**config.mk**
```make
export PLATFORM = asap7
export DESIGN_NAME = lib_rr_grant_ctrl_flat
export DESIGN_NICKNAME = d
export VERILOG_FILES = /design/src/rtl/lib_arb_pkg.sv /design/src/rtl/lib_rr_grant_ctrl_if.sv /design/src/rtl/lib_rr_grant_ctrl_ppe.sv /design/src/rtl/lib_rr_grant_ctrl.sv /design/src/flat_wrapper.sv
export SDC_FILE = /design/constraint.sdc
export NUM_CORES = 1
export LEC_CHECK = 0
export CAP_MARGIN = 10
export CORE_MARGIN = 1
export CORE_UTILIZATION = 59
export CORNER = TC
export CTS_BUF_LIST = BUFx8_ASAP7_75t_R
export CTS_CLUSTER_DIAMETER = 8
export DETAILED_ROUTE_END_ITERATION = 6
export DONT_BUFFER_PORTS = 1
export GPL_TIMING_DRIVEN = 0
export MAX_ROUTING_LAYER = M5
export PLACE_DENSITY = 0.88
export SLEW_MARGIN = 0
export SYNTH_ARGS = -nofsm -noshare
export SYNTH_HDL_FRONTEND = slang
export SYNTH_SLANG_ARGS = --single-unit
```
**constraint.sdc**
```tcl
# times in ps, capacitances in fF
create_clock -name i_clk -period 600 [get_ports i_clk]
set_input_delay 90 -clock i_clk [delete_from_list [all_inputs] [get_ports i_clk]]
set_output_delay 90 -clock i_clk [all_outputs]
set_load 2 [all_outputs]
```
**src/rtl/lib_arb_pkg.sv**
```systemverilog
// Shared arbitration types and one-hot helpers for the LIB round-robin grant controller.
package lib_arb_pkg;

  localparam int MAX_N = 64;
  localparam int IDX_W = $clog2(MAX_N);

  typedef enum logic {IDLE, LOCKED} arb_state_t;

  // Rotate the low n bits of v left by one; bit n-1 wraps to bit 0.
  function automatic logic [MAX_N-1:0] rotl1(input logic [MAX_N-1:0] v, input int n);
    logic [MAX_N-1:0] r;
    r = '0;
    for (int i = 0; i < MAX_N - 1; i++)
      if (i < n - 1) r[i+1] = v[i];
    r[0] = v[n-1];
    return r;
  endfunction

  function automatic logic [IDX_W-1:0] onehot2bin(input logic [MAX_N-1:0] v);
    logic [IDX_W-1:0] b;
    b = '0;
    for (int i = 0; i < MAX_N; i++)
      if (v[i]) b = b | IDX_W'(i);
    return b;
  endfunction

endpackage

```
**src/rtl/lib_rr_grant_ctrl_if.sv**
```systemverilog
// Request/grant bundle between requesters (master) and the grant controller (slave).
interface lib_rr_grant_ctrl_if #(parameter int N = 16);
  localparam int IW = (N > 1) ? $clog2(N) : 1;

  logic [N-1:0]  i_request;
  logic [N-1:0]  i_release;
  logic [N-1:0]  o_grant;
  logic [IW-1:0] o_grant_idx;
  logic          o_anyGnt;
  logic [N-1:0]  o_priority;

  modport master (output i_request, i_release,
                  input  o_grant, o_grant_idx, o_anyGnt, o_priority);
  modport slave  (input  i_request, i_release,
                  output o_grant, o_grant_idx, o_anyGnt, o_priority);
endinterface

```
**src/rtl/lib_rr_grant_ctrl_ppe.sv**
```systemverilog
// Programmable priority encoder: first request at or above the one-hot priority, circular.
// Purely combinational; group carries give the look-ahead, LAH=0 is one plain ripple chain.
module lib_rr_grant_ctrl_ppe #(
  parameter int N   = 16,
  parameter int LAH = 4
) (
  input  logic [N-1:0] i_request,
  input  logic [N-1:0] i_priority,
  output logic [N-1:0] o_grant,
  output logic         o_any
);
  localparam int GS = (LAH == 0) ? N : LAH;
  localparam int NG = N / GS;

  if ((N % GS) != 0) begin : g_bad_lah
    $error("lib_rr_grant_ctrl_ppe: N must be a multiple of LAH");
  end

  logic [NG-1:0] gen, prop, cin;

  // The search token starts at the priority bit and runs upward until it hits a request.
  // Two passes over the group chain close the circular wrap without a combinational loop.
  always_comb begin
    logic c, s;
    gen     = '0;
    prop    = '0;
    cin     = '0;
    o_grant = '0;
    c       = 1'b0;
    s       = 1'b0;
    for (int k = 0; k < NG; k++) begin
      c = 1'b0;
      for (int j = 0; j < GS; j++) begin
        s = i_priority[k*GS+j] | c;
        c = s & ~i_request[k*GS+j];
      end
      gen[k]  = c;
      prop[k] = ~|i_request[k*GS +: GS];
    end
    c = 1'b0;
    for (int k = 0; k < NG; k++) c = gen[k] | (prop[k] & c);
    for (int k = 0; k < NG; k++) begin
      cin[k] = c;
      c      = gen[k] | (prop[k] & c);
    end
    for (int k = 0; k < NG; k++) begin
      c = cin[k];
      for (int j = 0; j < GS; j++) begin
        s               = i_priority[k*GS+j] | c;
        o_grant[k*GS+j] = i_request[k*GS+j] & s;
        c               = s & ~i_request[k*GS+j];
      end
    end
  end

  assign o_any = |o_grant;

endmodule

```
**src/rtl/lib_rr_grant_ctrl.sv**
```systemverilog
// Round-robin grant controller: owns the rotating pointer, locks the grant until release,
// and hands over with no bubble when another requester is waiting.
module lib_rr_grant_ctrl
  import lib_arb_pkg::*;
#(
  parameter int N   = 16,
  parameter int LAH = 4
) (
  input  logic                i_clk,
  input  logic                i_reset_n,
  lib_rr_grant_ctrl_if.slave  bus
);
  localparam int IW = (N > 1) ? $clog2(N) : 1;

  if (N > MAX_N) begin : g_bad_n
    $error("lib_rr_grant_ctrl: N exceeds MAX_N");
  end

  arb_state_t    state_q, state_d;
  logic [N-1:0]  grant_q, grant_d;
  logic [N-1:0]  ptr_q, ptr_d;
  logic [IW-1:0] idx_q, idx_d;
  logic          any_q;

  logic [N-1:0]     ptr_next, ppe_pri, ppe_gnt;
  logic [MAX_N-1:0] rot_full;
  logic [IDX_W-1:0] idx_full;
  logic             ppe_any, rel_evt;

  assign rot_full = rotl1(MAX_N'(grant_q), N);
  assign ptr_next = rot_full[N-1:0];
  assign ppe_pri  = (state_q == LOCKED) ? ptr_next : ptr_q;

  // A dropped request counts as an implicit release; releases of non-holders never match.
  assign rel_evt = (state_q == LOCKED) &&
                   ((|(grant_q & bus.i_release)) || !(|(grant_q & bus.i_request)));

  lib_rr_grant_ctrl_ppe #(.N(N), .LAH(LAH)) u_ppe (
    .i_request  (bus.i_request),
    .i_priority (ppe_pri),
    .o_grant    (ppe_gnt),
    .o_any      (ppe_any)
  );

  always_comb begin
    state_d = state_q;
    grant_d = grant_q;
    ptr_d   = ptr_q;
    case (state_q)
      IDLE: begin
        if (ppe_any) begin
          grant_d = ppe_gnt;
          state_d = LOCKED;
        end
      end
      LOCKED: begin
        if (rel_evt) begin
          ptr_d   = ptr_next;
          grant_d = ppe_gnt;
          state_d = ppe_any ? LOCKED : IDLE;
        end
      end
      default: state_d = IDLE;
    endcase
  end

  assign idx_full = onehot2bin(MAX_N'(grant_d));
  assign idx_d    = idx_full[IW-1:0];

  always_ff @(posedge i_clk or negedge i_reset_n) begin
    if (!i_reset_n) begin
      state_q <= IDLE;
      grant_q <= '0;
      ptr_q   <= N'(1);
      idx_q   <= '0;
      any_q   <= 1'b0;
    end else begin
      state_q <= state_d;
      grant_q <= grant_d;
      ptr_q   <= ptr_d;
      idx_q   <= idx_d;
      any_q   <= |grant_d;
    end
  end

  assign bus.o_grant     = grant_q;
  assign bus.o_grant_idx = idx_q;
  assign bus.o_anyGnt    = any_q;
  assign bus.o_priority  = ptr_q;

endmodule

```
**src/flat_wrapper.sv**
```systemverilog
// flat-port wrapper written by rule: the top's interface ports become plain ports
module lib_rr_grant_ctrl_flat import lib_arb_pkg::*;
#(
  parameter int N   = 16,
  parameter int LAH = 4
)
  (i_clk, i_reset_n, bus_i_request, bus_i_release, bus_o_grant, bus_o_grant_idx, bus_o_anyGnt, bus_o_priority);
  lib_rr_grant_ctrl_if #(.N(N)) bus_i ();
  input  logic i_clk;
  input  logic i_reset_n;
  input wire logic [$bits(bus_i.i_request)-1:0] bus_i_request;
  input wire logic [$bits(bus_i.i_release)-1:0] bus_i_release;
  output wire logic [$bits(bus_i.o_grant)-1:0] bus_o_grant;
  output wire logic [$bits(bus_i.o_grant_idx)-1:0] bus_o_grant_idx;
  output wire logic [$bits(bus_i.o_anyGnt)-1:0] bus_o_anyGnt;
  output wire logic [$bits(bus_i.o_priority)-1:0] bus_o_priority;
  assign bus_i.i_request = bus_i_request;
  assign bus_i.i_release = bus_i_release;
  assign bus_o_grant = bus_i.o_grant;
  assign bus_o_grant_idx = bus_i.o_grant_idx;
  assign bus_o_anyGnt = bus_i.o_anyGnt;
  assign bus_o_priority = bus_i.o_priority;
  lib_rr_grant_ctrl #(.N(N), .LAH(LAH)) u_core (.i_clk(i_clk), .i_reset_n(i_reset_n), .bus(bus_i));
endmodule
```
==> flow_metrics.env, run 1 <==
export IMPL_status="completed"
export IMPL_die_h_um=10.5
export IMPL_rsz0062_at_grt="true"
export IMPL_crit_end="u_core.bus.o_anyGnt"
export IMPL_hold_buffers=0
export IMPL_crit_reg2reg_launch="u_core.state_q"
export IMPL_required_ps=642
export IMPL_switching_share_pct=43.3
export IMPL_slew_limit_headroom_pct=77.1
export IMPL_fin_setup_tns_ps=0
export IMPL_slew_viol_final=0
export IMPL_drc=0
export IMPL_die_w_um=10.5
export IMPL_cap_violations=0
export IMPL_critPathMaxStageDelay_ps=80
export IMPL_synth_warnings=1
export IMPL_clkLatencyLatePin_ps=48
export IMPL_power_density_nw_per_um2=11500
export IMPL_path_cells="BUFx6f > NAND2x2 > OA21x2 > AO221x1 > AND4x1 > AOI221x1 > BUFx6f > OA211x2 > OR4x1 > AND5x1 > AND5x2 > AO21x2 > AO32x1 > BUFx3 > OR5x1 > OR4x1"
export IMPL_synth_top_area_share_pct=33.4
export IMPL_yosys_most_used_dff="DFFASRHQNx1"
export IMPL_tightest_slew_ps=73.4
export IMPL_cts_sinks=38
export IMPL_ys_ff_latch=38
export IMPL_routed_via_density=8.18
export IMPL_p_int_uw=320
export IMPL_p_total_uw=564
export IMPL_critPathLaunchType="register"
export IMPL_cp_max_fo=7
export IMPL_fin_area_um2=49.2
export IMPL_num_nets_final=435
export IMPL_routed_wl_um=1160
export IMPL_cts_buffers=5
export IMPL_dp_cells=440
export IMPL_period_share_pct=99.5
export IMPL_yosysMostFrequentCell="INVx1"
export IMPL_grt_usage_pct=16.3
export IMPL_vias=3795
export IMPL_pwr_share_comb_pct=66.1
export IMPL_ys_top_cells_by_area="DFFASRHQNx1, OA21x2, INVx1"
export IMPL_grt_pass1_vias=3329
export IMPL_power_leakage_uw=0.0363
export IMPL_critPathCaptureType="register"
export IMPL_first_pass_iters=4
export IMPL_critPathArrivalTime_ps=639
export IMPL_design_core_area_um2=71.0
export IMPL_overflow=0
export IMPL_max_freq_mhz=1670
export IMPL_yosysSeqAreaShare_pct=33.4
export IMPL_cts_buffer_depth=2
export IMPL_synth_top_cell_by_area="DFFASRHQNx1"
export IMPL_ant_nets=0
export IMPL_areaGrowthSynthToFinish_pct=14.2
export IMPL_yosysUniqueCellTypes=38
export IMPL_critical_path_class="register to register"
export IMPL_drt_iter0_markers=113
export IMPL_r2r_end="u_core.bus.o_anyGnt"
export IMPL_cp_depth=16
export IMPL_ff2ff_path_depth=16
export IMPL_place_ws_ps=-25.2
export IMPL_critPathLaunch="u_core.state_q"
export IMPL_cp_buffers_inverters=3
export IMPL_worst_slack_ps=2.79
export IMPL_holdCritPathClass="primary input to asynchronous set/reset pin"
export IMPL_cp_top_family="simple AND/OR/NAND/NOR gates"
export IMPL_critPathSlowestCell="DFFASRHQNx1"
export IMPL_grt_start_max_net_pins=39
export IMPL_die_area_um2=111
export IMPL_peakVddDrop_v=0.00278
export IMPL_postSynthCellCount=341
export IMPL_power_switching_uw=244
export IMPL_hold_viol=0
export IMPL_grt_pass1_wl_um=1740
export IMPL_routabilityCongestion=0.723
export IMPL_clk_pin_slew_ps=16
export IMPL_fin_cells=464
export IMPL_wl_per_cell_um=2.50
export IMPL_antenna_cells=0
export IMPL_synth_area_um2=43.1
export IMPL_start_util_pct=60.7
export IMPL_finClkSkew_ps=3.02
export IMPL_clkPwrFrac_pct=10.6
export IMPL_min_period_ps=597
export IMPL_synthArstFlopShare_pct=100
export IMPL_cts_tree="done"
export IMPL_regToRegSetupSlack_ps=3
export IMPL_synth_top_cells_by_count="INVx1, DFFASRHQNx1, OA21x2"
export IMPL_place_hpwl_um=889
export IMPL_rows=31
export IMPL_clockRootBuffer="BUFx8"
export IMPL_placed_area_um2=46.5
export IMPL_port_buffers=0
export IMPL_htreeDepth=2
export IMPL_seqPwrFrac_pct=23.2
export IMPL_pin_count=71
export IMPL_drive_above_1_share_pct=27.6
export IMPL_avgSynthCellArea_um2=0.126
export IMPL_final_setup_viol_count=0
flip-flops by register name, indices dropped and copies added, names as in the netlist:
name / cells
u_core.bus.o_priority: 16
u_core.bus.o_grant_idx: 4
u_core.bus.o_grant: 16
u_core.state_q: 1
u_core.bus.o_anyGnt: 1
timing repair:
item,4_1_cts,5_1_grt
resized for setup,1,3
setup endpoints to repair,3,5
setup buffers,4,11
gates cloned,2,0
pin swaps,2,9
metal layers:
metal	GRT usage, %	wire [µm]	vias to the layer above
M4	3.32	180	97
M3	26.8	560	425
M5	5.13	94	0
M7	-	0	-
M1	-	-	1302
M2	25.7	322	1971
M6	-	0	0
worst min-delay path by stage:
stage	endpoint	slack, ps	cells after the start	startpoint
detailed placement	u_core.bus.o_grant[14]	61	1	u_core.bus.o_grant[14]
global placement	u_core.bus.o_grant[14]	58	1	u_core.bus.o_grant[14]
floorplan	u_core.bus.o_grant[14]	56	1	u_core.bus.o_grant[14]
CTS	u_core.bus.o_priority[0]	15	0	i_reset_n
finish	u_core.bus.o_priority[0]	17	0	i_reset_n
global route	u_core.bus.o_priority[12]	16	0	i_reset_n
placed cells by master (no fill, tap or decap), drive strengths merged, types with 10 or more instances in the layout:
cell	instances
AND2	20
AND3	12
AO21	25
AO22	16
BUF	40
DFFASRHQN	38
INV	58
NAND2	15
NOR2	10
OA21	26
OR3	24
OR4	11
TIEHI	38
cell type report:
class	count	area, µm²
Buffer	18	1.63
Clock buffer	6	1.05
Clock inverter	2	0.102
Fill cell	375	21.7
Inverter	56	2.49
Multi-Input combinational cell	228	24.7
Sequential cell	38	14.4
Tap cell	62	1.81
Tie cell	38	1.66
Timing Repair Buffer	16	1.40
per-stage QoR:
stage	hold WS [ps]	util [%]
finish	16.8	69.4
global route	15.8	69.4
CTS	14.8	68.0
detailed placement	61.0	65.5
global placement	58.4	65.5
floorplan	56.1	-
power groups by stage:
stage          logic (µW)  registers (µW)  clock network (µW)
5_1_grt               385             132                62.6
4_1_cts               358             130                60.2
6_report              373             131                60.0
3_5_place_dp          349             132                   0
2_1_floorplan         312             128                   0
3_3_place_gp          345             131                   0
logic make-up after synthesis:
| group | share of synthesized area [%] |
|---|---|
| other | 0.102 |
| flip-flops | 33.4 |
| AO/OA/AOI/OAI | 34.0 |
| AND/OR/NAND/NOR | 22.9 |
| buffers and inverters | 9.54 |
(Power assumes the default switching activity.)
==> run 2: changes to the inputs <==
Settings changed: MAX_ROUTING_LAYER M5 to unset.
==> run 2 against run 1 <==
Net effect:
- cell area is essentially flat
- routed wire length rose by 0.35%
- hold slack got worse by 0.91 ps
- largest power group unchanged
==> flow_metrics.env, run 2 (synthesized netlist as in run 1, its figures left out) <==
export IMPL_die_h_um=10.5
export IMPL_routed_wl_um=1160
export IMPL_cts_tree="done"
export IMPL_worst_slack_ps=1.93
export IMPL_cts_buffer_depth=2
export IMPL_status="completed"
export IMPL_power_density_nw_per_um2=11500
export IMPL_p_total_uw=565
export IMPL_overflow=0
export IMPL_holdCritPathClass="primary input to asynchronous set/reset pin"
export IMPL_path_cells="BUFx6f > NAND2x2 > OA21x2 > AO221x1 > AND4x1 > AOI221x1 > BUFx6f > OA211x2 > OR4x1 > AND5x1 > AND5x2 > AO21x2 > AO32x1 > BUFx3 > OR5x1 > OR4x1"
export IMPL_cap_violations=0
export IMPL_clk_pin_slew_ps=16
export IMPL_clockRootBuffer="BUFx8"
export IMPL_place_ws_ps=-25.1
export IMPL_place_hpwl_um=889
export IMPL_critPathCaptureType="register"
export IMPL_cp_max_fo=7
export IMPL_r2r_end="u_core.bus.o_anyGnt"
export IMPL_multi_input_area_um2=24.6
export IMPL_drt_iter0_markers=124
export IMPL_grt_pass1_vias=3355
export IMPL_first_pass_iters=4
export IMPL_ff2ff_path_depth=16
export IMPL_htreeDepth=2
export IMPL_power_leakage_uw=0.0365
export IMPL_final_setup_viol_count=0
export IMPL_final_cell_mix="INVx1, DFFASRHQNx1, TIEHIx1"
export IMPL_grt_usage_pct=12.5
export IMPL_areaGrowthSynthToFinish_pct=14.3
export IMPL_slew_viol_final=0
export IMPL_period_share_pct=99.7
export IMPL_fin_cells=465
export IMPL_routed_via_density=8.16
export IMPL_antenna_cells=0
export IMPL_cts_buffers=5
export IMPL_slew_limit_headroom_pct=78.1
export IMPL_tightest_slew_ps=69.9
export IMPL_peakVddDrop_v=0.00277
export IMPL_regToRegSetupSlack_ps=2
export IMPL_cts_sinks=38
export IMPL_die_w_um=10.5
export IMPL_route_m3_wl_um=572
export IMPL_die_area_um2=111
export IMPL_critical_path_class="register to register"
export IMPL_start_util_pct=60.7
export IMPL_critPathLaunchType="register"
export IMPL_nFillCells=377
export IMPL_dp_cells=440
export IMPL_pin_count=71
export IMPL_max_freq_mhz=1670
export IMPL_vias=3795
export IMPL_regArea_um2=14.4
export IMPL_wl_m4_um=184
export IMPL_routabilityCongestion=0.626
export IMPL_grt_pass1_wl_um=1730
export IMPL_final_util_pct=69.4
export IMPL_ant_nets=0
export IMPL_required_ps=642
export IMPL_drc=0
export IMPL_critPathArrivalTime_ps=641
export IMPL_crit_reg2reg_launch="u_core.state_q"
export IMPL_min_period_ps=598
export IMPL_num_nets_final=436
export IMPL_wl_m2_um=313
export IMPL_critPathSlowestCell="DFFASRHQNx1"
export IMPL_grt_start_max_net_pins=39
export IMPL_design_core_area_um2=71.0
export IMPL_rsz0062_at_grt="true"
export IMPL_port_buffers=0
export IMPL_hold_viol=0
export IMPL_critPathMaxStageDelay_ps=80
export IMPL_wl_per_cell_um=2.50
export IMPL_rows=31
export IMPL_final_common_cell="INVx1"
export IMPL_finClkSkew_ps=3.32
export IMPL_clkLatencyLatePin_ps=49
export IMPL_drive_above_1_share_pct=27.5
[run 2: changes by cell type in the layout (fill, tap and decap cells not counted), sizes merged]
cell,change
BUF,+1
[run 2: worst max-delay path by stage]
stage	startpoint	endpoint	slack [ps]	cells after the start
3_3_place_gp	bus_i_request[4]	u_core.bus.o_anyGnt	-20	17
4_1_cts	u_core.state_q	u_core.bus.o_anyGnt	3	17
6_report	u_core.state_q	u_core.bus.o_anyGnt	2	16
3_5_place_dp	bus_i_request[4]	u_core.bus.o_anyGnt	-25	17
2_1_floorplan	bus_i_request[4]	u_core.bus.o_anyGnt	14	17
5_1_grt	u_core.state_q	u_core.bus.o_anyGnt	-4	16
[run 2: power breakdown]
| part | internal [µW] | switching, µW | total (µW) | leakage (µW) |
|---|---|---|---|---|
| Clock | 34.6 | 25.8 | 60.4 | 0.00151 |
| Combinational | 176 | 198 | 374 | 0.0287 |
| Sequential | 109 | 21.3 | 131 | 0.00632 |
[run 2: metrics by stage]
stage                     hold slack, ps  TNS (ps)  area [µm²]
after floorplan                     56.1         0        44.7
after CTS                           14.7         0        48.2
final                               15.8         0        49.3
after detailed placement            61.0     -53.3        46.5
after global routing                15.9     -9.59        49.3
after global placement              58.4     -37.9        46.5
[run 2: area by class of cell]
cell class	count	share of cell area, %
Multi-Input combinational cell	228	50.0
Sequential cell	38	29.2
Inverter	56	5.06
Tap cell	62	3.67
Buffer	19	3.52
Tie cell	38	3.37
Timing Repair Buffer	16	2.84
Clock buffer	6	2.13
Clock inverter	2	0.207
[run 2: critical path: cells and delay by family, from the launching register on]
kind                   cells  cell delay [ps]
AOI/OAI and AO/OA          6              184
buffers and inverters      3               83
DFF                        1               80
and+or+nand+nor            7              240
[run 2: timing repair]
item                                    in CTS  in global routing
setup buffers                                4                 11
resized for setup                            1                  3
hold buffers                                 0                  0
gates cloned                                 2                  0
endpoints found under the setup margin       3                  5
pin swaps                                    2                  8
hold endpoints to repair                     0                  0
[run 2: per-layer routing]
layer,track usage (%),vias to the layer above,share of wire [%]
M5,4.90,2,7.7
M1,-,1304,-
M2,25.6,1953,27
M4,3.10,92,16
M3,27.0,444,49
M7,0,-,0
M6,0,0,0.086
==> run 3: changes to the inputs <==
Settings changed: CTS_CLUSTER_SIZE set to 25, PLACE_DENSITY 0.88 to unset, PLACE_DENSITY_LB_ADDON set to 0.12.
==> run 3 against run 2 <==
Net effect:
- largest power group unchanged
- hold slack lost 2.7 ps
- highest routed layer is now M5
- die area is the same
- maximum frequency grew 0.92%
- global-route usage grew 0.20 points
- sequential share of layout area shrank 0.12 points
==> flow_metrics.env, run 3 (synthesized netlist as in run 1, its figures left out) <==
export IMPL_critPathMaxStageDelay_ps=62
export IMPL_cap_violations=0
export IMPL_pin_count=71
export IMPL_cts_buffer_depth=2
export IMPL_critPathArrivalTime_ps=636
export IMPL_grt_pass1_vias=3238
export IMPL_r2r_end="u_core.bus.o_anyGnt"
export IMPL_cp_common_cell="BUFx6f"
export IMPL_hold_viol=0
export IMPL_fin_area_um2=49.5
export IMPL_clockRootBuffer="BUFx8"
export IMPL_overflow=0
export IMPL_design_core_area_um2=71.0
export IMPL_critPathLaunch="u_core.state_q"
export IMPL_path_cells="BUFx6f > BUFx6f > NAND2x2 > OA21x2 > AO221x1 > AND4x1 > AOI221x1 > BUFx6f > OA211x2 > OR4x1 > AND5x1 > AND5x2 > AO21x2 > AO32x1 > BUFx3 > OR5x1 > OR4x1"
export IMPL_critPathLaunchType="register"
export IMPL_routed_wl_um=1180
export IMPL_ant_nets=0
export IMPL_cp_max_fo=7
export IMPL_pwr_share_comb_pct=66.2
export IMPL_dp_cells=440
export IMPL_die_w_um=10.5
export IMPL_areaGrowthSynthToFinish_pct=14.8
export IMPL_grt_pass1_wl_um=1730
export IMPL_status="completed"
export IMPL_placed_area_um2=46.5
export IMPL_grt_start_max_net_pins=39
export IMPL_die_area_um2=111
export IMPL_cts_sinks=38
export IMPL_power_switching_uw=246
export IMPL_port_buffers=0
export IMPL_cts_buffers=5
export IMPL_crit_reg2reg_launch="u_core.state_q"
export IMPL_final_cell_mix="INVx1, DFFASRHQNx1, TIEHIx1"
export IMPL_routed_via_density=8.08
export IMPL_switching_share_pct=43.3
export IMPL_hold_buffers=0
export IMPL_clkPwrFrac_pct=11.0
export IMPL_htreeDepth=2
export IMPL_rows=31
export IMPL_critical_path_class="register to register"
export IMPL_num_nets_final=437
export IMPL_clk_pin_slew_ps=17
export IMPL_final_setup_viol_count=0
export IMPL_slew_viol_final=0
export IMPL_regToRegSetupSlack_ps=7
export IMPL_period_share_pct=98.8
export IMPL_finClkSkew_ps=2.95
export IMPL_antenna_cells=0
export IMPL_drc=0
export IMPL_power_leakage_uw=0.0368
export IMPL_grt_usage_pct=12.7
export IMPL_fin_setup_tns_ps=0
export IMPL_seqPwrFrac_pct=22.7
export IMPL_drive_above_1_share_pct=28.0
export IMPL_start_util_pct=60.7
export IMPL_final_common_cell="INVx1"
export IMPL_tightest_slew_ps=71.3
export IMPL_min_period_ps=593
export IMPL_fin_cells=466
export IMPL_peakVddDrop_v=0.00278
export IMPL_clkLatencyLatePin_ps=49
export IMPL_place_ws_ps=-27.1
export IMPL_die_h_um=10.5
export IMPL_nFillCells=390
export IMPL_wl_per_cell_um=2.53
export IMPL_cts_tree="done"
export IMPL_max_freq_mhz=1690
export IMPL_slew_limit_headroom_pct=77.7
export IMPL_critPathCaptureType="register"
export IMPL_final_util_pct=69.7
export IMPL_critPathSlowestCell="DFFASRHQNx1"
export IMPL_holdCritPathClass="primary input to asynchronous set/reset pin"
export IMPL_power_density_nw_per_um2=11500
export IMPL_routabilityCongestion=0.589
export IMPL_vias=3766
export IMPL_worst_slack_ps=7.40
export IMPL_required_ps=643
export IMPL_first_pass_iters=4
export IMPL_p_int_uw=323
export IMPL_ff2ff_path_depth=17
export IMPL_drt_iter0_markers=89
export IMPL_crit_end="u_core.bus.o_anyGnt"
export IMPL_place_hpwl_um=911
-- run 3: changes by cell type in the layout (fill, tap and decap cells not counted), sizes merged --
cell,change
BUF,+1
-- run 3: worst max-delay path, delay by kind of cell (launching register included) --
| kind | cells | cell delay [ps] |
|---|---|---|
| DFF | 1 | 62 |
| and+or+nand+nor | 7 | 241 |
| AOI/OAI and AO/OA | 6 | 182 |
| buffers and inverters | 4 | 98 |
-- run 3: cell type report --
| cell class | count | area [µm²] | share of cell area, % |
|---|---|---|---|
| Clock buffer | 6 | 1.05 | 2.12 |
| Sequential cell | 38 | 14.4 | 29.1 |
| Tie cell | 38 | 1.66 | 3.36 |
| Multi-Input combinational cell | 228 | 24.6 | 49.7 |
| Buffer | 19 | 1.71 | 3.45 |
| Inverter | 56 | 2.49 | 5.04 |
| Tap cell | 62 | 1.81 | 3.65 |
| Clock inverter | 2 | 0.146 | 0.295 |
| Timing Repair Buffer | 17 | 1.59 | 3.21 |
-- run 3: power groups by stage --
stage	Sequential (µW)	Clock (µW)	Combinational (µW)
CTS	130	62.8	361
detailed placement	131	0	351
floorplan	128	0	312
global placement	131	0	348
finish	129	62.9	377
global route	131	64.9	389
-- run 3: timing repair --
item / in CTS / in global routing
pin swaps: 2 / 9
resized for setup: 1 / 2
gates cloned: 2 / 1
setup buffers: 5 / 10
setup endpoints to repair: 3 / 5
-- run 3: how the worst min path moves through the flow --
stage / to / from
finish: u_core.bus.o_priority[0] / i_reset_n
global route: u_core.bus.o_priority[0] / i_reset_n
CTS: u_core.bus.o_priority[0] / i_reset_n
detailed placement: u_core.bus.o_grant[14] / u_core.bus.o_grant[14]
global placement: u_core.bus.o_grant[14] / u_core.bus.o_grant[14]
floorplan: u_core.bus.o_grant[14] / u_core.bus.o_grant[14]
-- run 3: metal layers --
| metal | up-vias | GRT usage, % | routed length, µm |
|---|---|---|---|
| M1 | 1306 | - | - |
| M2 | 1972 | 27.0 | 357 |
| M3 | 402 | 25.7 | 567 |
| M4 | 86 | 4.09 | 168 |
| M5 | 0 | 5.36 | 83 |
| M6 | 0 | 0 | 0 |
| M7 | - | 0 | 0 |
-- run 3: per-stage QoR --
stage               hold slack [ps]  power, µW
finish                         13.2        569
global route                   14.0        585
CTS                            12.9        553
detailed placement             59.2        482
global placement               58.6        479
floorplan                      56.1        440
